The PDK used here is ASAP7 with modified .lib files: the timing, capacitance and power values were changed, while the .lef, .gds and wire RC files are unchanged. All results below are for the modified .lib, and differ from what the original PDK gives.

### src/rtl/mem_arbiter.sv
// mem_arbiter: round-robin arbiter serialising icache and dcache line transactions onto one memory port
module mem_arbiter #(
  parameter int ADDR_W = 32,
  parameter int DATA_W = 256
) (
  input  logic              clk_i,
  input  logic              rst_i,
  input  logic              req0_enable_i,
  input  logic              req0_write_i,
  input  logic [ADDR_W-1:0] req0_addr_i,
  input  logic [DATA_W-1:0] req0_data_i,
  output logic [DATA_W-1:0] req0_data_o,
  output logic              req0_ack_o,
  input  logic              req1_enable_i,
  input  logic              req1_write_i,
  input  logic [ADDR_W-1:0] req1_addr_i,
  input  logic [DATA_W-1:0] req1_data_i,
  output logic [DATA_W-1:0] req1_data_o,
  output logic              req1_ack_o,
  output logic              mem_enable_o,
  output logic              mem_write_o,
  output logic [ADDR_W-1:0] mem_addr_o,
  output logic [DATA_W-1:0] mem_data_o,
  input  logic [DATA_W-1:0] mem_data_i,
  input  logic              mem_ack_i,
  output logic [31:0]       cnt0_o,
  output logic [31:0]       cnt1_o
);
  localparam logic [1:0] IDLE  = 2'd0;
  localparam logic [1:0] BUSY0 = 2'd1;
  localparam logic [1:0] BUSY1 = 2'd2;
  logic [1:0] state;
  logic       last;
  logic       g1;
  assign g1          = req1_enable_i & (~req0_enable_i | ~last);
  assign req0_ack_o  = mem_ack_i & (state == BUSY0);
  assign req1_ack_o  = mem_ack_i & (state == BUSY1);
  assign req0_data_o = (state == BUSY0) ? mem_data_i : '0;
  assign req1_data_o = (state == BUSY1) ? mem_data_i : '0;
  // grant in IDLE capturing the winner's operands, release on memory ack and count completions
  always_ff @(posedge clk_i or negedge rst_i) begin
    if (!rst_i) begin
      state        <= IDLE;
      last         <= 1'b0;
      mem_enable_o <= 1'b0;
      mem_write_o  <= 1'b0;
      mem_addr_o   <= '0;
      mem_data_o   <= '0;
      cnt0_o       <= '0;
      cnt1_o       <= '0;
    end else if (state == IDLE) begin
      if (req0_enable_i | req1_enable_i) begin
        state        <= g1 ? BUSY1 : BUSY0;
        last         <= g1;
        mem_enable_o <= 1'b1;
        mem_write_o  <= g1 ? req1_write_i : req0_write_i;
        mem_addr_o   <= g1 ? req1_addr_i : req0_addr_i;
        mem_data_o   <= g1 ? req1_data_i : req0_data_i;
      end
    end else if (mem_ack_i) begin
      state        <= IDLE;
      mem_enable_o <= 1'b0;
      mem_write_o  <= 1'b0;
      if (state == BUSY0 && cnt0_o != '1) cnt0_o <= cnt0_o + 32'd1;
      if (state == BUSY1 && cnt1_o != '1) cnt1_o <= cnt1_o + 32'd1;
    end
  end
endmodule

### config.mk
export PLATFORM = asap7
export DESIGN_NAME = mem_arbiter
export DESIGN_NICKNAME = d
export VERILOG_FILES = /design/src/rtl/mem_arbiter.sv
export SDC_FILE = /design/constraint.sdc
export NUM_CORES = 1
export LEC_CHECK = 0
export BUFFER_PORTS_ARGS = -buffer_cell BUFx2_ASAP7_75t_R
export CAP_MARGIN = 0
export CELL_PAD_IN_SITES_DETAIL_PLACEMENT = 1
export CELL_PAD_IN_SITES_GLOBAL_PLACEMENT = 2
export CORE_AREA = 1 1 57.5 57.7
export CORNER = TC
export DETAILED_ROUTE_END_ITERATION = 12
export DIE_AREA = 0 0 58.5 58.7
export GPL_ROUTABILITY_DRIVEN = 0
export GPL_TIMING_DRIVEN = 0
export PLACE_DENSITY_LB_ADDON = 0.1
export SYNTH_ARGS = -nofsm -noshare
export SYNTH_HDL_FRONTEND = slang
export SYNTH_SLANG_ARGS = --single-unit
export TC_NLDM_LIB_FILES = /design/modified/asap7sc7p5t_AO_RVT_TT_nldm_211120.lib /design/modified/asap7sc7p5t_INVBUF_RVT_TT_nldm_220122.lib /design/modified/asap7sc7p5t_OA_RVT_TT_nldm_211120.lib /design/modified/asap7sc7p5t_SIMPLE_RVT_TT_nldm_211120.lib /design/modified/asap7sc7p5t_SEQ_RVT_TT_nldm_220123.lib
### constraint.sdc
# times in ps, capacitances in fF
create_clock -name clk_i -period 340 [get_ports clk_i]
set_clock_uncertainty 10 [all_clocks]
set_input_delay 34 -clock clk_i [delete_from_list [all_inputs] [get_ports clk_i]]
set_output_delay 34 -clock clk_i [all_outputs]
set_load 2 [all_outputs]
### asap7_excerpts/config.mk
# Excerpt of asap7/config.mk
# A value set with ?= is a default, which the design's own settings replace.
export DONT_USE_CELLS          = *x1p*_ASAP7* *xp*_ASAP7*
export DONT_USE_CELLS          += SDF* ICG*
export IO_PLACER_H             ?= M4
export IO_PLACER_V             ?= M5
export PLACE_DENSITY ?= 0.60
export MIN_ROUTING_LAYER       ?= M2
export MIN_CLK_ROUTING_LAYER   ?= M4
export MAX_ROUTING_LAYER       ?= M7
### asap7_excerpts/tech.lef
# Excerpt of asap7/lef/asap7_tech_1x_201209.lef
LAYER M2
  TYPE ROUTING ;
  DIRECTION HORIZONTAL ;
  WIDTH 0.018 ;
  PITCH 0.045 0.036 ;
END M2
LAYER M3
  TYPE ROUTING ;
  DIRECTION VERTICAL ;
  PITCH 0.036 ;
  WIDTH 0.018 ;
END M3
LAYER M4
  TYPE ROUTING ;
  DIRECTION HORIZONTAL ;
  PITCH 0.048 ;
  WIDTH 0.024 ;
END M4
LAYER M5
  TYPE ROUTING ;
  DIRECTION VERTICAL ;
  PITCH 0.048 ;
  WIDTH 0.024 ;
END M5
LAYER M6
  TYPE ROUTING ;
  DIRECTION HORIZONTAL ;
  PITCH 0.064 ;
  WIDTH 0.032 ;
END M6
LAYER M7
  TYPE ROUTING ;
  DIRECTION VERTICAL ;
  PITCH 0.064 ;
  WIDTH 0.032 ;
  TYPE ROUTING ;
  DIRECTION VERTICAL ;
END M7
# Excerpt of asap7/lef/asap7sc7p5t_28_R_1x_220121a.lef
SITE asap7sc7p5t
  CLASS CORE ;
  SIZE 0.054 BY 0.270 ;
END asap7sc7p5t
### asap7_excerpts/setRC.tcl
# Excerpt of asap7/setRC.tcl
# Resistance in kohm and capacitance in fF, per um of wire. Final timing uses extracted values instead.
set_layer_rc -layer M2 -resistance 4.62311E-02 -capacitance 1.84542E-01
set_layer_rc -layer M3 -resistance 3.63251E-02 -capacitance 1.53955E-01
set_layer_rc -layer M4 -resistance 2.03083E-02 -capacitance 1.89434E-01
set_layer_rc -layer M5 -resistance 1.93005E-02 -capacitance 1.71593E-01
set_layer_rc -layer M6 -resistance 1.18619E-02 -capacitance 1.76146E-01
set_layer_rc -layer M7 -resistance 1.25311E-02 -capacitance 1.47030E-01
set_wire_rc -signal -resistance 3.23151E-02 -capacitance 1.73323E-01
set_wire_rc -clock -resistance 5.13971E-02 -capacitance 1.44549E-01
### asap7_excerpts/modified/cells.lib
/* modified .lib: these are not the original PDK's values */
/* Excerpt of the modified library that the flow read. Cells: for some kinds of gate, the type with
   the most instances after synthesis (run 1). It also covers part of the worst setup path after
   synthesis (run 1). Some of that path's arcs have their delay table, with only the index points
   near the path's slews and loads. Of an arc's conditions, only those that set its delay on the
   path are kept. The other tables are samples, cut to their first index points. All files have the
   units and conditions of the first. Everything else is left out. */
/* /design/modified/asap7sc7p5t_AO_RVT_TT_nldm_211120.lib (modified) */
library (asap7sc7p5t_AO_RVT_TT_nldm_211120) {
  delay_model : table_lookup;
  capacitive_load_unit (1,ff);
  leakage_power_unit : "1pW";
  time_unit : "1ps";
  voltage_unit : "1V";
  input_threshold_pct_fall : 50;
  input_threshold_pct_rise : 50;
  nom_voltage : 0.7;
  output_threshold_pct_fall : 50;
  output_threshold_pct_rise : 50;
  slew_lower_threshold_pct_fall : 10;
  slew_lower_threshold_pct_rise : 10;
  slew_upper_threshold_pct_fall : 90;
  slew_upper_threshold_pct_rise : 90;
  lu_table_template (delay_template_7x7_x1) {
    variable_1 : input_net_transition;
    variable_2 : total_output_net_capacitance;
  }
  power_lut_template (power_template_7x7_x1) {
    variable_1 : input_transition_time;
    variable_2 : total_output_net_capacitance;
  }
  cell (AO222x2_ASAP7_75t_R) {
    area : 0.17496;
    leakage_power () {
      value : 186.64;
    }
    pin (Y) {
      direction : output;
      function : "(A1 * A2) + (B1 * B2) + (C1 * C2)";
      max_capacitance : 92.16;
      timing () {
        related_pin : "A1";
        timing_sense : positive_unate;
        timing_type : combinational;
        cell_rise (delay_template_7x7_x1) {
          index_1 ("5, 10, 20");
          index_2 ("1.44, 2.88");
          values ( \
            "23.2345, 26.888", \
            "24.5497, 28.2", \
            "27.4455, 31.0881" \
          );
        }
      }
      internal_power () {
        related_pin : "C2";
        when : "(!A1 * !A2 * !B1 * !B2 * C1)";
        rise_power (power_template_7x7_x1) {
          index_1 ("5, 10");
          index_2 ("1.44, 2.88, 5.76");
          values ( \
            "0.211282, 0.220421, 0.230851", \
            "0.208655, 0.217371, 0.227609" \
          );
        }
      }
    }
    pin (A1) {
      direction : input;
      capacitance : 0.695908;
      rise_capacitance : 0.686769;
      fall_capacitance : 0.695908;
    }
    pin (A2) {
      direction : input;
      capacitance : 0.653626;
      rise_capacitance : 0.653618;
      fall_capacitance : 0.653626;
    }
    pin (B1) {
      direction : input;
      capacitance : 0.691385;
      rise_capacitance : 0.682959;
      fall_capacitance : 0.691385;
    }
    pin (B2) {
      direction : input;
      capacitance : 0.633788;
      rise_capacitance : 0.633788;
      fall_capacitance : 0.632188;
    }
    pin (C1) {
      direction : input;
      capacitance : 0.748213;
      rise_capacitance : 0.748213;
      fall_capacitance : 0.74707;
    }
    pin (C2) {
      direction : input;
      capacitance : 0.693149;
      rise_capacitance : 0.693149;
      fall_capacitance : 0.684017;
    }
  }
}
/* /design/modified/asap7sc7p5t_INVBUF_RVT_TT_nldm_220122.lib (modified) */
library (asap7sc7p5t_INVBUF_RVT_TT_nldm_211120) {
  lu_table_template (delay_template_7x7_x1) {
    variable_1 : input_net_transition;
    variable_2 : total_output_net_capacitance;
  }
  cell (BUFx2_ASAP7_75t_R) {
    area : 0.0729;
    leakage_power () {
      value : 185.539;
    }
    pin (Y) {
      direction : output;
      function : "A";
      max_capacitance : 92.16;
    }
    pin (A) {
      direction : input;
      capacitance : 0.68922;
      rise_capacitance : 0.68922;
      fall_capacitance : 0.689157;
    }
  }
  cell (BUFx6f_ASAP7_75t_R) {
    area : 0.1458;
    pin (Y) {
      direction : output;
      function : "A";
      max_capacitance : 184.32;
      timing () {
        related_pin : "A";
        timing_sense : positive_unate;
        timing_type : combinational;
        cell_fall (delay_template_7x7_x1) {
          index_1 ("5, 10");
          index_2 ("5.76, 11.52");
          values ( \
            "13.5782, 16.3981", \
            "14.9521, 17.7777" \
          );
        }
      }
    }
    pin (A) {
      direction : input;
      capacitance : 1.5517;
      rise_capacitance : 1.55018;
      fall_capacitance : 1.5517;
    }
  }
  cell (INVx1_ASAP7_75t_R) {
    area : 0.04374;
    leakage_power () {
      value : 64.4601;
    }
    pin (Y) {
      direction : output;
      function : "!A";
      max_capacitance : 46.08;
      timing () {
        related_pin : "A";
        timing_sense : negative_unate;
        timing_type : combinational;
        cell_rise (delay_template_7x7_x1) {
          index_1 ("5, 10");
          index_2 ("0.72, 1.44, 2.88");
          values ( \
            "5.18036, 7.38094, 11.6816", \
            "6.52452, 8.71193, 12.9847" \
          );
        }
      }
    }
    pin (A) {
      direction : input;
      capacitance : 0.60133;
      rise_capacitance : 0.60133;
      fall_capacitance : 0.601058;
    }
  }
}
/* /design/modified/asap7sc7p5t_OA_RVT_TT_nldm_211120.lib (modified) */
library (asap7sc7p5t_OA_RVT_TT_nldm_211120) {
  lu_table_template (delay_template_7x7_x1) {
    variable_1 : input_net_transition;
    variable_2 : total_output_net_capacitance;
  }
  cell (OA31x2_ASAP7_75t_R) {
    area : 0.2187;
    pin (Y) {
      direction : output;
      function : "(A1 * B1) + (A2 * B1) + (A3 * B1)";
      max_capacitance : 92.16;
      timing () {
        related_pin : "A3";
        timing_sense : positive_unate;
        timing_type : combinational;
        cell_fall (delay_template_7x7_x1) {
          index_1 ("10, 20");
          index_2 ("1.44, 2.88");
          values ( \
            "15.9523, 18.223", \
            "17.7732, 20.0334" \
          );
        }
      }
    }
    pin (A1) {
      direction : input;
      capacitance : 0.864121;
      rise_capacitance : 0.848252;
      fall_capacitance : 0.864121;
    }
    pin (A2) {
      direction : input;
      capacitance : 0.868591;
      rise_capacitance : 0.854311;
      fall_capacitance : 0.868591;
    }
    pin (A3) {
      direction : input;
      capacitance : 1.04237;
      rise_capacitance : 1.04237;
      fall_capacitance : 1.04093;
    }
    pin (B1) {
      direction : input;
      capacitance : 0.491764;
      rise_capacitance : 0.491764;
      fall_capacitance : 0.484168;
    }
  }
  cell (OAI21x1_ASAP7_75t_R) {
    area : 0.11664;
    leakage_power () {
      value : 117.671;
    }
    pin (Y) {
      direction : output;
      function : "(!A1 * !A2) + (!B)";
      max_capacitance : 46.08;
    }
    pin (A1) {
      direction : input;
      capacitance : 1.09015;
      rise_capacitance : 1.09015;
      fall_capacitance : 1.07511;
    }
    pin (A2) {
      direction : input;
      capacitance : 0.933447;
      rise_capacitance : 0.933447;
      fall_capacitance : 0.933374;
    }
    pin (B) {
      direction : input;
      capacitance : 1.22568;
      rise_capacitance : 1.22358;
      fall_capacitance : 1.22568;
    }
  }
}
/* /design/modified/asap7sc7p5t_SIMPLE_RVT_TT_nldm_211120.lib (modified) */
library (asap7sc7p5t_SIMPLE_RVT_TT_nldm_211120) {
  lu_table_template (delay_template_7x7_x1) {
    variable_1 : input_net_transition;
    variable_2 : total_output_net_capacitance;
  }
  power_lut_template (power_template_7x7_x1) {
    variable_1 : input_transition_time;
    variable_2 : total_output_net_capacitance;
  }
  cell (AND3x1_ASAP7_75t_R) {
    area : 0.08748;
    leakage_power () {
      value : 68.5168;
    }
    pin (Y) {
      direction : output;
      function : "(A * B * C)";
      max_capacitance : 46.08;
      timing () {
        related_pin : "A";
        timing_sense : positive_unate;
        timing_type : combinational;
        cell_rise (delay_template_7x7_x1) {
          index_1 ("5, 10");
          index_2 ("0.72, 1.44");
          values ( \
            "11.6087, 13.6134", \
            "12.2955, 14.3252" \
          );
        }
      }
      internal_power () {
        related_pin : "C";
        rise_power (power_template_7x7_x1) {
          index_1 ("5, 10, 20");
          index_2 ("0.72, 1.44");
          values ( \
            "0.156724, 0.163561", \
            "0.15157, 0.158094", \
            "0.143973, 0.149891" \
          );
        }
      }
    }
    pin (A) {
      direction : input;
      capacitance : 0.725399;
      rise_capacitance : 0.724595;
      fall_capacitance : 0.725399;
    }
    pin (B) {
      direction : input;
      capacitance : 0.680208;
      rise_capacitance : 0.680208;
      fall_capacitance : 0.665554;
    }
    pin (C) {
      direction : input;
      capacitance : 0.679317;
      rise_capacitance : 0.679317;
      fall_capacitance : 0.663311;
    }
  }
  cell (NAND2x1_ASAP7_75t_R) {
    area : 0.08748;
    leakage_power () {
      value : 85.7614;
    }
    pin (Y) {
      direction : output;
      function : "(!A) + (!B)";
      max_capacitance : 46.08;
    }
    pin (A) {
      direction : input;
      capacitance : 1.0793;
      rise_capacitance : 1.0793;
      fall_capacitance : 1.03983;
    }
    pin (B) {
      direction : input;
      capacitance : 1.07946;
      rise_capacitance : 1.07784;
      fall_capacitance : 1.07946;
    }
  }
  cell (NAND2x2_ASAP7_75t_R) {
    area : 0.1458;
    pin (Y) {
      direction : output;
      function : "(!A) + (!B)";
      max_capacitance : 92.16;
      timing () {
        related_pin : "A";
        timing_sense : negative_unate;
        timing_type : combinational;
        cell_rise (delay_template_7x7_x1) {
          index_1 ("5, 10, 20");
          index_2 ("5.76, 11.52, 23.04");
          values ( \
            "12.7699, 20.4806, 35.8177", \
            "13.9963, 21.6904, 37.0358", \
            "16.4391, 24.1518, 39.5251" \
          );
        }
      }
    }
    pin (A) {
      direction : input;
      capacitance : 2.09503;
      rise_capacitance : 2.09503;
      fall_capacitance : 2.01382;
    }
    pin (B) {
      direction : input;
      capacitance : 2.22308;
      rise_capacitance : 2.22157;
      fall_capacitance : 2.22308;
    }
  }
  cell (NOR2x1_ASAP7_75t_R) {
    area : 0.08748;
    leakage_power () {
      value : 94.3722;
    }
    pin (Y) {
      direction : output;
      function : "(!A * !B)";
      max_capacitance : 46.08;
      timing () {
        related_pin : "A";
        timing_sense : negative_unate;
        timing_type : combinational;
        cell_rise (delay_template_7x7_x1) {
          index_1 ("5, 10");
          index_2 ("0.72, 1.44");
          values ( \
            "5.41275, 7.04902", \
            "6.28966, 7.93885" \
          );
        }
      }
    }
    pin (A) {
      direction : input;
      capacitance : 1.1015;
      rise_capacitance : 1.06012;
      fall_capacitance : 1.1015;
    }
    pin (B) {
      direction : input;
      capacitance : 1.1189;
      rise_capacitance : 1.1189;
      fall_capacitance : 1.11618;
    }
  }
  cell (OR3x1_ASAP7_75t_R) {
    area : 0.08748;
    leakage_power () {
      value : 133.362;
    }
    pin (Y) {
      direction : output;
      function : "(A) + (B) + (C)";
      max_capacitance : 46.08;
      timing () {
        related_pin : "C";
        timing_sense : positive_unate;
        timing_type : combinational;
        cell_rise (delay_template_7x7_x1) {
          index_1 ("20, 40");
          index_2 ("1.44, 2.88");
          values ( \
            "12.6849, 16.0327", \
            "15.2686, 18.6411" \
          );
        }
      }
    }
    pin (A) {
      direction : input;
      capacitance : 0.514613;
      rise_capacitance : 0.514613;
      fall_capacitance : 0.512788;
    }
    pin (B) {
      direction : input;
      capacitance : 0.481164;
      rise_capacitance : 0.471316;
      fall_capacitance : 0.481164;
    }
    pin (C) {
      direction : input;
      capacitance : 0.481413;
      rise_capacitance : 0.470647;
      fall_capacitance : 0.481413;
    }
  }
  cell (TIEHIx1_ASAP7_75t_R) {
    area : 0.04374;
    leakage_power () {
      value : 0.727771;
    }
    pin (H) {
      direction : output;
      function : "1";
    }
  }
  cell (XNOR2x1_ASAP7_75t_R) {
    area : 0.17496;
    pin (Y) {
      direction : output;
      function : "(A * B) + (!A * !B)";
      max_capacitance : 46.08;
      timing () {
        related_pin : "B";
        timing_sense : positive_unate;
        timing_type : combinational;
        when : "A";
        cell_rise (delay_template_7x7_x1) {
          index_1 ("5, 10, 20");
          index_2 ("0.72, 1.44");
          values ( \
            "16.4609, 18.2287", \
            "17.4343, 19.2006", \
            "19.4045, 21.1289" \
          );
        }
      }
    }
    pin (A) {
      direction : input;
      capacitance : 1.33721;
      rise_capacitance : 1.308;
      fall_capacitance : 1.33721;
    }
    pin (B) {
      direction : input;
      capacitance : 1.33439;
      rise_capacitance : 1.32479;
      fall_capacitance : 1.33439;
    }
  }
  cell (XNOR2x2_ASAP7_75t_R) {
    area : 0.16038;
    leakage_power () {
      value : 196.326;
    }
    pin (Y) {
      direction : output;
      function : "(A * B) + (!A * !B)";
      max_capacitance : 92.16;
    }
    pin (A) {
      direction : input;
      capacitance : 0.855936;
      rise_capacitance : 0.852186;
      fall_capacitance : 0.855936;
    }
    pin (B) {
      direction : input;
      capacitance : 0.827506;
      rise_capacitance : 0.827506;
      fall_capacitance : 0.735478;
    }
  }
}
/* /design/modified/asap7sc7p5t_SEQ_RVT_TT_nldm_220123.lib (modified) */
library (asap7sc7p5t_SEQ_RVT_TT_nldm_220123) {
  lu_table_template (delay_template_7x7) {
    variable_1 : input_net_transition;
    variable_2 : total_output_net_capacitance;
  }
  power_lut_template (passive_power_template_7x1) {
    variable_1 : input_transition_time;
  }
  cell (DFFASRHQNx1_ASAP7_75t_R) {
    area : 0.37908;
    leakage_power () {
      value : 239.501;
    }
    pin (QN) {
      direction : output;
      function : "IQN";
      max_capacitance : 46.08;
      timing () {
        related_pin : "CLK";
        timing_sense : non_unate;
        timing_type : rising_edge;
        cell_fall (delay_template_7x7) {
          index_1 ("5, 10");
          index_2 ("2.88, 5.76");
          values ( \
            "57.8058, 69.355", \
            "59.293, 70.8421" \
          );
        }
      }
    }
    pin (CLK) {
      direction : input;
      capacitance : 0.523076;
      rise_capacitance : 0.523076;
      fall_capacitance : 0.521038;
      internal_power () {
        when : "(!D * !RESETN * !SETN * !QN)";
        rise_power (passive_power_template_7x1) {
          index_1 ("5, 10, 20");
          values ( \
            "0.277695, 0.274672, 0.269597" \
          );
        }
      }
    }
    pin (D) {
      direction : input;
      capacitance : 0.634697;
      rise_capacitance : 0.634697;
      fall_capacitance : 0.631393;
    }
    pin (RESETN) {
      direction : input;
      capacitance : 0.835963;
      rise_capacitance : 0.835963;
      fall_capacitance : 0.833176;
    }
    pin (SETN) {
      direction : input;
      capacitance : 1.21978;
      rise_capacitance : 1.21728;
      fall_capacitance : 1.21978;
    }
    ff (IQN,IQNN) {
      clear : "!SETN";
      clocked_on : "CLK";
      next_state : "!D";
      preset : "!RESETN";
    }
  }
}
(results with the modified .lib)
; Cells and area after synthesis (run 1), for the excerpt's cell types
[synth_cell_usage]
columns = cell, n, area_um2
row1 = AND3x1, 519, 45.402
row2 = INVx1, 364, 15.921
row3 = DFFASRHQNx1, 357, 135.332
row4 = AO222x2, 288, 50.388
row5 = BUFx2, 184, 13.414
row6 = XNOR2x2, 31, 4.972
row7 = OR3x1, 24, 2.100
row8 = NOR2x1, 15, 1.312
row9 = BUFx6f, 13, 1.895
row10 = OAI21x1, 9, 1.050
row11 = NAND2x1, 9, 0.787
row12 = XNOR2x1, 8, 1.400
row13 = NAND2x2, 2, 0.292
row14 = OA31x2, 1, 0.219
row15 = TIEHIx1, 1, 0.044
row16 = types not in the excerpt (21), 98, 10.337
row17 = total, 1923, 284.864

; Cell delays on the worst setup path before layout (run 1)
; No wires, ideal clock.
[synth_launch]
path_type = register to register
launch_clk_at_ps = 0.0
[synth_arcs]
columns = cell, pins, edge_in_out, input_transition_ps, load_cap_fF, arc_delay_ps, t_out_ps
row1 = DFFASRHQNx1, CLK to QN, rise to fall, 0.0, 3.27, 57.9, 57.9
row2 = OR4x1, B to Y, fall to fall, 34.9, 0.81, 23.7, 81.5
row3 = BUFx3, A to Y, fall to fall, 8.5, 4.52, 16.6, 98.2
row4 = OR4x1, B to Y, fall to fall, 11.1, 1.52, 22.8, 121.0
row5 = OA31x2, A3 to Y, fall to fall, 11.3, 1.55, 16.4, 137.4
row6 = BUFx6f, A to Y, fall to fall, 8.8, 9.56, 16.5, 153.9
row7 = NAND2x2, A to Y, fall to rise, 11.6, 6.27, 15.1, 168.9
row8 = OR3x1, C to Y, rise to rise, 23.1, 1.92, 14.2, 183.1
row9 = XNOR2x1, B to Y, rise to rise, 11.6, 0.63, 17.5, 200.7
[synth_capture]
t_arrival_ps = 200.7
required_time_ps = 310.4
path_slack_ps = 109.7

(results with the modified .lib)
==> impl_metrics.json, run 1 <==
{
  "min_period_ps": 311,
  "antennaDiodeCount": 0,
  "grt_first_pass_wirelength_mm": 36.1,
  "ys_warn_count": 1,
  "synth.ff_latch_count": 357,
  "worst_pin_slew_ps": 274,
  "cts_buffers": 24,
  "die_w_um": 58.5,
  "fin_cells": 6271,
  "cts-root-buf": "BUFx16f",
  "grt_pass1_vias": 34400,
  "cts-htree-levels": 1,
  "maxCapViolCount": 0,
  "cts_setup_buffers": 0,
  "fp.dieH_um": 58.7,
  "grt_usage_pct": 9.85,
  "rr_startpoint": "state[0]",
  "comb_power_share_pct": 67.9,
  "path_delay_family": "buffers and inverters",
  "portBuffers": 1706,
  "rsz0062_at_grt": "false",
  "clock_latency_ps": 75,
  "drt_iter0_markers": 775,
  "firstDrtPassIters": 5,
  "status": "finished clean",
  "cp.arrival_ps": 267,
  "cts.clk_slew.worst_paths_ps": 14,
  "dp_hpwl_mm": 25.9,
  "worst_slack_ps": 28.9,
  "fin_hold_ws_ps": 5.22,
  "crit_start": "state[1]",
  "regToRegSetupSlack_ps": 47,
  "slew_headroom_pct": 14.5,
  "synth_seq_area_share_pct": 47.5,
  "design_area_sq_um": 579,
  "critPathMostFrequentCell": "BUFx2",
  "crit_fanout": 10,
  "hold_path.class": "primary input to flop",
  "dp_worst_setup_slack_ps": 33.7,
  "required_ps": 296,
  "area_growth_pct": 103,
  "vias": 40600,
  "ant_nets": 0,
  "synthDistinctLibCells": 36,
  "powerDensity_nw_per_um2": 19600,
  "vias_per_cell": 6.47,
  "critPathSlowestCell": "DFFASRHQNx1",
  "grt_max_degree": 84,
  "hold_viol": 0,
  "synth.cell_area_sq_um": 285,
  "routedLengthm2_mm": 9.36,
  "initial_utilization_pct": 8.95,
  "rows": 209,
  "switching_share_pct": 41.9,
  "postSynthCellCount": 1923,
  "switchingPower_mw": 4.76,
  "ios": 1707,
  "syn_area_per_cell_sq_um": 0.148,
  "pwr-share-clk_pct": 12.8,
  "clockBufferDepth": 3,
  "crit_type": "flop to primary output",
  "intPower_mw": 6.59,
  "leakage_nw": 553,
  "wl_per_cell_um": 4.75,
  "drt-total-wl_mm": 29.8,
  "start_kind": "flop",
  "route.detailed.drc": 0,
  "fin_util_pct": 18.2,
  "cp_num_buf_inv": 4,
  "max_clock_freq_ghz": 3.21,
  "ir_worst_vdd_v": 0.00447,
  "final_nets": 6463,
  "overflow": 0,
  "p_seq_share_pct": 19.3,
  "drive_gt1_share_pct": 69.6,
  "route.m3.wl_mm": 14.0,
  "wl_m4_mm": 3.51,
  "timing.final.crit_share_pct": 91.5,
  "fillers": 16200,
  "placed_area_sq_um": 445,
  "total_power_mw": 11.3,
  "clock-sinks": 357,
  "min_from": "req1_data_i[21]",
  "die-area_sq_um": 3430,
  "worstPathCellList": "BUFx6f, BUFx2, BUFx2, AND3x1, BUFx2",
  "drv_slew": 0,
  "setup_viol": 0,
  "cpPeakStageDelay_ps": 52,
  "placed_cells": 4619,
  "final.setup.tns_ps": 0,
  "cts_tree": "done",
  "end_kind": "primary output",
  "core_area_sq_um": 3180
}
-- path summary, 6_finish.rpt --
| check | cells past startpoint | to |
|---|---|---|
| setup / recovery | 5 | req0_data_o[250] |
| hold / removal | 4 | mem_data_o[21] |
| setup reg to reg | 10 | mem_data_o[193] |
| hold reg to reg | 1 | cnt0_o[31] |
| max in group asynchronous | 8 | mem_data_o[115] |
| min in group asynchronous | 7 | mem_addr_o[23] |
-- power by group through the flow --
stage | Combinational, mW | Sequential [mW] | Clock (mW)
final | 7.70 | 2.19 | 1.45
after global routing | 8.08 | 2.22 | 1.53
after CTS | 7.38 | 2.19 | 1.49
after detailed placement | 6.41 | 2.22 | 0
after global placement | 6.44 | 2.23 | 0
after floorplan | 3.95 | 2.19 | 0
-- cell usage in the layout, fill, tap and decap left out, types with 14 or more instances in the layout --
master / count
BUFx3: 52
BUFx6f: 18
DFFASRHQNx1: 357
BUFx24: 28
TIEHIx1: 357
AO222x2: 288
INVx1: 366
OR3x1: 24
NOR2x1: 15
AND2x2: 14
XNOR2x2: 31
BUFx2: 3452
AND3x1: 519
OR4x1: 19
-- flip-flops by register name, summed over array words and instances, names as in the netlist --
name,flops
cnt0_o,32
cnt1_o,32
last,1
mem_addr_o,32
mem_data_o,256
mem_enable_o,1
mem_write_o,1
state,2
-- timing repair --
| item | CTS | global route |
|---|---|---|
| gates resized for setup | 65 | 1 |
| endpoints found under the setup margin | 502 | 1 |
| hold endpoints to repair | 450 | 275 |
| hold buffers | 933 | 675 |
-- cell usage after synthesis, drive strengths merged --
library cell    n  area share [%]
AND2           14            0.43
AND3          520              16
AND4            1           0.036
AND5            3            0.12
AO21            8            0.25
AO221           1           0.051
AO222         288              18
AOI21           4            0.16
AOI22           1           0.051
BUF           213             5.9
DFFASRHQN     357              48
INV           365             5.6
NAND2          11            0.38
NAND3           3            0.21
NOR2           15            0.46
NOR3            3            0.17
OA21            6            0.21
OA211           3            0.12
OA31            1           0.077
OAI21           9            0.37
OR2             6            0.18
OR3            25            0.77
OR4            19            0.68
OR5             7            0.29
TIEHI           1           0.015
XNOR2          39             2.2
-- kinds of logic (layout without fill, tap and decap cells) --
kind of cell | Yosys count | in the layout | share of synthesized area, %
AND/OR/NAND/NOR | 627 | 627 | 19.7
buffers and inverters | 578 | 3941 | 11.5
flip-flops | 357 | 357 | 47.5
AO/OA/AOI/OAI | 321 | 321 | 19.0
XOR/XNOR | 39 | 39 | 2.24
other | 1 | 357 | 0.0154
-- routing by layer --
metal,track usage (%),vias up,share of wire (%)
M7,0,-,0
M6,0,2,0
M5,5.93,10,9.8
M4,6.47,1028,12
M3,19.9,2849,47
M2,16.3,22700,31
M1,-,14100,-
-- worst register-to-register path: stages (launching register included) --
cell and delay, ps:
DFFASRHQNx1 48, BUFx5 27, NAND2x2 16, INVx1 12, OA211x2 28, BUFx3 23
BUFx2 40, AO222x2 45, BUFx2 15, BUFx2 13, BUFx2 13
-- cell type report --
class                           count  area (sq um)  area share, %
Multi-Input combinational cell    987           117           20.2
Sequential cell                   357           135           23.4
Clock buffer                       35          12.7           2.20
Tie cell                          357          15.6           2.70
Timing Repair Buffer             3319           244           42.2
Inverter                          365          16.1           2.78
Buffer                            213          17.9           3.10
Tap cell                          629          18.3           3.17
Clock inverter                      9          2.03          0.350
No activity file was read; power rests on OpenSTA's default activity.
==> run 2, diff against run 1 <==
--- a/config.mk
+++ b/config.mk
@@ -7,7 +7,7 @@
 export LEC_CHECK = 0
 export BUFFER_PORTS_ARGS = -buffer_cell BUFx2_ASAP7_75t_R
 export CAP_MARGIN = 0
-export CELL_PAD_IN_SITES_DETAIL_PLACEMENT = 1
+export CELL_PAD_IN_SITES_DETAIL_PLACEMENT = 2
 export CELL_PAD_IN_SITES_GLOBAL_PLACEMENT = 2
 export CORE_AREA = 1 1 57.5 57.7
 export CORNER = TC
(results with the modified .lib)
==> run 2 against run 1 <==
  * First-iteration DRC count down 15%
  * Via count is 0.40% lower
  * Count of clock-buffer cells in the layout shrank 10
  * Final cell count down 1.2%
  * Hold slack improved by 1.3 ps
  * Fmax decreased by 1.4%
  * Sequential power about the same
  * Global-route usage is 0.051 points higher
  * Core utilization is 0.23 points lower
  * Die area stayed put
  * Power down 2.9%
  * Setup slack worse by 4.3 ps
==> impl_metrics.json, run 2 (synthesized netlist as in run 1, its figures left out) <==
{
  "status": "finished clean",
  "fin_hold_ws_ps": 6.47,
  "hold_path.class": "primary input to flop",
  "drt-total-wl_mm": 30.0,
  "clock_latency_ps": 76,
  "route.detailed.drc": 0,
  "hold_path_depth": 4,
  "rr_startpoint": "state[0]",
  "start_kind": "flop",
  "cts_setup_buffers": 0,
  "worst_pin_slew_ps": 281,
  "area_growth_pct": 101,
  "core_area_sq_um": 3180,
  "ir_worst_vdd_v": 0.00461,
  "switchingPower_mw": 4.68,
  "comb_power_share_pct": 68.6,
  "drt_iter0_markers": 657,
  "grt_first_pass_wirelength_mm": 36.3,
  "regToRegSetupSlack_ps": 44,
  "fp.dieH_um": 58.7,
  "cpPeakStageDelay_ps": 49,
  "worstPathCellList": "BUFx5, INVx5, BUFx4f, BUFx3, AND3x1, BUFx2",
  "p_seq_share_pct": 19.9,
  "die_w_um": 58.5,
  "hold_viol": 0,
  "overflow": 0,
  "cts-htree-levels": 1,
  "multiInputGateArea_sq_um": 117,
  "cts_tree": "done",
  "ios": 1707,
  "regArea_sq_um": 135,
  "intPower_mw": 6.33,
  "crit_type": "flop to primary output",
  "initial_utilization_pct": 8.95,
  "regMostFlops": "mem_data_o",
  "switching_share_pct": 42.5,
  "largest_register_ffs": 256,
  "leakage_nw": 543,
  "final_common_cell": "BUFx2",
  "end_kind": "primary output",
  "die-area_sq_um": 3430,
  "required_ps": 296,
  "cts_buffers": 23,
  "timing.final.crit_share_pct": 92.8,
  "portBuffers": 1706,
  "wl_per_cell_um": 4.84,
  "rsz0062_at_grt": "false",
  "maxCapViolCount": 0,
  "slew_headroom_pct": 12.1,
  "vias_per_cell": 6.52,
  "cp.arrival_ps": 271,
  "cts.clk_slew.worst_paths_ps": 15,
  "hold_end": "mem_data_o[59]",
  "max_clock_freq_ghz": 3.17,
  "critPathSlowestCell": "DFFASRHQNx1",
  "drv_slew": 0,
  "grt_pass1_vias": 35000,
  "cts-root-buf": "BUFx16f",
  "firstDrtPassIters": 5,
  "pwr-share-clk_pct": 11.5,
  "ant_nets": 0,
  "drive_gt1_share_pct": 69.2,
  "dp_hpwl_mm": 26.0,
  "clockBufferDepth": 3,
  "clock-sinks": 357,
  "fillers": 16100,
  "final_cell_mix": "BUFx2 (3382), AND3x1 (519), INVx1 (370)",
  "rows": 209,
  "min_period_ps": 315,
  "reg2reg_to": "mem_data_o[232]",
  "grt_max_degree": 84,
  "crit_fanout": 10,
  "grt_usage_pct": 9.90,
  "vias": 40400,
  "powerDensity_nw_per_um2": 19300,
  "setup_viol": 0,
  "r2r_cells": 10,
  "total_power_mw": 11.0,
  "antennaDiodeCount": 0,
  "min_from": "req1_data_i[59]",
  "final_nets": 6394
}
## run 2: worst max path at each step
stage,endpoint,start,cells after the start,slack (ps)
5_1_grt,req1_data_o[238],state[1],6,1
2_1_floorplan,cnt1_o[27],cnt1_o[17],8,110
3_5_place_dp,req0_data_o[95],state[0],6,35
6_report,req0_data_o[220],state[0],6,25
4_1_cts,req1_data_o[128],state[1],6,0.6
3_3_place_gp,mem_data_o[114],rst_i,1,-482
## run 2: through the flow
step           util (%)  TNS, ps  cells  instance area, sq um  setup WS [ps]
6_report           17.9        0   6198                   571           24.6
3_3_place_gp       13.9  -129886   4614                   443           -482
3_5_place_dp       14.0        0   4619                   445           34.7
5_1_grt            17.9        0   6198                   571           1.01
4_1_cts            16.5        0   5591                   526          0.606
2_1_floorplan         -        0   2279                   300            110
## run 2: worst max-delay path: cells and delay by family, from the launching register on
family                 cells  cell delay [ps]
buffers and inverters      5              110
DFF                        1               49
and+or+nand+nor            1               20
## run 2: layer usage
| metal | vias to the layer above | track usage (%) | share of wire, % | wire length (um) |
|---|---|---|---|---|
| M1 | 13900 | - | - | - |
| M6 | 0 | 0.00358 | 0 | 0 |
| M7 | - | 0 | 0 | 0 |
| M4 | 1022 | 6.74 | 12 | 3630 |
| M5 | 4 | 5.82 | 9.5 | 2860 |
| M2 | 22700 | 15.9 | 31 | 9210 |
| M3 | 2824 | 20.3 | 48 | 14300 |
## run 2: what timing repair did
| action | CTS | global route |
|---|---|---|
| hold buffers | 933 | 605 |
| setup endpoints to repair | 498 | 5 |
| gates resized for setup | 63 | 3 |
| endpoints found under the hold margin | 449 | 275 |
## run 2: final cells by class
class	instances	area share (%)
Timing Repair Buffer	3251	41.9
Multi-Input combinational cell	987	20.4
Clock buffer	25	1.81
Buffer	213	3.14
Tie cell	357	2.73
Inverter	365	2.82
Clock inverter	14	0.260
Tap cell	629	3.21
Sequential cell	357	23.7
## run 2: power by group through the flow
stage               Combinational (mW)  Sequential [mW]  Clock [mW]
floorplan                         3.95             2.19           0
CTS                               7.38             2.19        1.30
finish                            7.56             2.19        1.26
detailed placement                6.42             2.22           0
global route                      7.93             2.22        1.34
global placement                  6.44             2.23           0
==> run 3, diff against run 2 <==
--- a/config.mk
+++ b/config.mk
@@ -15,7 +15,7 @@
 export DIE_AREA = 0 0 58.5 58.7
 export GPL_ROUTABILITY_DRIVEN = 0
 export GPL_TIMING_DRIVEN = 0
-export PLACE_DENSITY_LB_ADDON = 0.1
+export PLACE_DENSITY = 0.5
 export SYNTH_ARGS = -nofsm -noshare
 export SYNTH_HDL_FRONTEND = slang
 export SYNTH_SLANG_ARGS = --single-unit
(results with the modified .lib)
==> run 3 against run 2 <==
  * The flow now finishes with violations (hold timing)
  * Non-clock buffer count is 92 lower
  * Hold slack worse by 6.6 ps
  * Register-to-register slack lost 14 ps
  * Via count increased by 4.4%
  * Largest power group unchanged
==> impl_metrics.json, run 3 (synthesized netlist as in run 1, its figures left out) <==
{
  "min_from": "req1_data_i[173]",
  "total_power_mw": 11.0,
  "cts_buffers": 22,
  "grt_max_degree": 93,
  "clockBufferDepth": 3,
  "hold_viol": 1,
  "antennaDiodeCount": 0,
  "timing.final.crit_share_pct": 95.5,
  "drt-total-wl_mm": 32.3,
  "largest_register_ffs": 256,
  "fin_hold_ws_ps": -0.100,
  "violations": "hold timing",
  "start_kind": "flop",
  "die-area_sq_um": 3430,
  "fp.dieH_um": 58.7,
  "portBuffers": 1706,
  "maxCapViolCount": 0,
  "setup_viol": 0,
  "cts-root-buf": "BUFx16f",
  "worstPathCellList": "BUFx6f, INVx2, BUFx3, BUFx2, AND3x1, BUFx2",
  "min_period_ps": 325,
  "crit_type": "flop to primary output",
  "placed_area_sq_um": 445,
  "initial_utilization_pct": 8.95,
  "critPathMostFrequentCell": "BUFx2",
  "fin_cells": 6106,
  "crit_fanout": 10,
  "ir_worst_vdd_v": 0.00508,
  "rows": 209,
  "powerDensity_nw_per_um2": 19400,
  "critPathSlowestCell": "DFFASRHQNx1",
  "clock_latency_ps": 82,
  "grt_first_pass_wirelength_mm": 38.2,
  "regToRegSetupSlack_ps": 30,
  "design_area_sq_um": 564,
  "cts-htree-levels": 1,
  "final.setup.tns_ps": 0,
  "grt_usage_pct": 10.5,
  "placed_cells": 4618,
  "slew_headroom_pct": 16.5,
  "rsz0062_at_grt": "true",
  "cts.clk_slew.worst_paths_ps": 17,
  "max_clock_freq_ghz": 3.08,
  "vias": 42200,
  "regMostFlops": "mem_data_o",
  "worst_pin_slew_ps": 267,
  "route.detailed.drc": 0,
  "grt_pass1_vias": 35700,
  "final_cell_mix": "BUFx2 (3322), AND3x1 (519), INVx1 (365)",
  "firstDrtPassIters": 4,
  "vias_per_cell": 6.91,
  "ant_nets": 0,
  "clock-sinks": 357,
  "area_growth_pct": 97.9,
  "status": "complete, but fails checks",
  "dp_hpwl_mm": 27.9,
  "rr_startpoint": "state[0]",
  "final_common_cell": "BUFx2",
  "multiInputGateArea_sq_um": 117,
  "fillers": 15700,
  "r2r_cells": 8,
  "cts_setup_buffers": 0,
  "drt_iter0_markers": 983,
  "regArea_sq_um": 135,
  "drive_gt1_share_pct": 68.7,
  "end_kind": "primary output",
  "drv_slew": 0,
  "die_w_um": 58.5,
  "hold_path_depth": 5,
  "leakage_nw": 529,
  "core_area_sq_um": 3180,
  "cp.arrival_ps": 281,
  "cts_tree": "done",
  "cpPeakStageDelay_ps": 54,
  "ios": 1707,
  "overflow": 0,
  "reg2reg_to": "mem_data_o[53]",
  "hold_end": "mem_data_o[173]",
  "hold_path.class": "primary input to flop",
  "wl_per_cell_um": 5.29,
  "required_ps": 296,
  "final_nets": 6301
}
run 3: cell types whose count changed in the layout (fill, tap and decap cells not counted), sizes merged:
cell / delta
INV: -5
BUF: -90
CKINVDC: +3
run 3: what timing repair did:
item | in CTS | in global routing
hold endpoints to repair | 476 | 302
setup endpoints to repair | 361 | 20
gates resized for setup | 22 | 0
hold buffers | 932 | 518
run 3: metal layers:
metal  track usage [%]  part of all wire [%]  up-vias  wire length [um]
M1                   -                     -    13700                 -
M2                16.8                    30    23300              9580
M3                19.9                    45     3846             14500
M4                7.37                    13     1296              4290
M5                7.90                    12       24              3820
M6               0.292                  0.23       10                75
M7                   0                     0        -                 0
run 3: where the power goes:
part           internal [mW]  total [mW]  switching, mW
sequential              2.03        2.21          0.179
combinational           3.43        7.48           4.05
clock                  0.681        1.27          0.593
run 3: critical path, delay by kind of cell (launching register included):
| family | cells | cell delay [ps] |
|---|---|---|
| buffers and inverters | 5 | 116 |
| DFF | 1 | 54 |
| and+or+nand+nor | 1 | 19 |
run 3: layout make-up:
type	instances	area share, %
well taps	629	3.25
plain buffers	213	3.06
clock inverters	12	0.396
clock buffers	27	1.86
flip-flops and latches	357	24.0
inverters	365	2.84
multi-input cells	987	20.7
tie cells	357	2.77
repair buffers	3159	41.1
run 3: how the worst max path moves through the flow:
stage / startpoint / to / slack, ps / cells after the start
floorplan: cnt1_o[17] / cnt1_o[27] / 110 / 8
global placement: rst_i / mem_data_o[65] / -419 / 1
detailed placement: state[0] / mem_data_o[49] / 30 / 7
CTS: state[1] / req1_data_o[26] / -0.8 / 6
global route: state[1] / req1_data_o[26] / -0.3 / 6
finish: state[1] / req1_data_o[52] / 15 / 6
run 3: stage by stage:
step | hold slack (ps) | utilization [%] | worst slack, ps
after floorplan | 5.80 | - | 110
after global placement | 38.7 | 13.9 | -419
after detailed placement | 34.6 | 14.0 | 29.5
after CTS | -47.7 | 16.5 | -0.820
after global routing | -10.3 | 17.7 | -0.254
final | -0.100 | 17.7 | 15.5
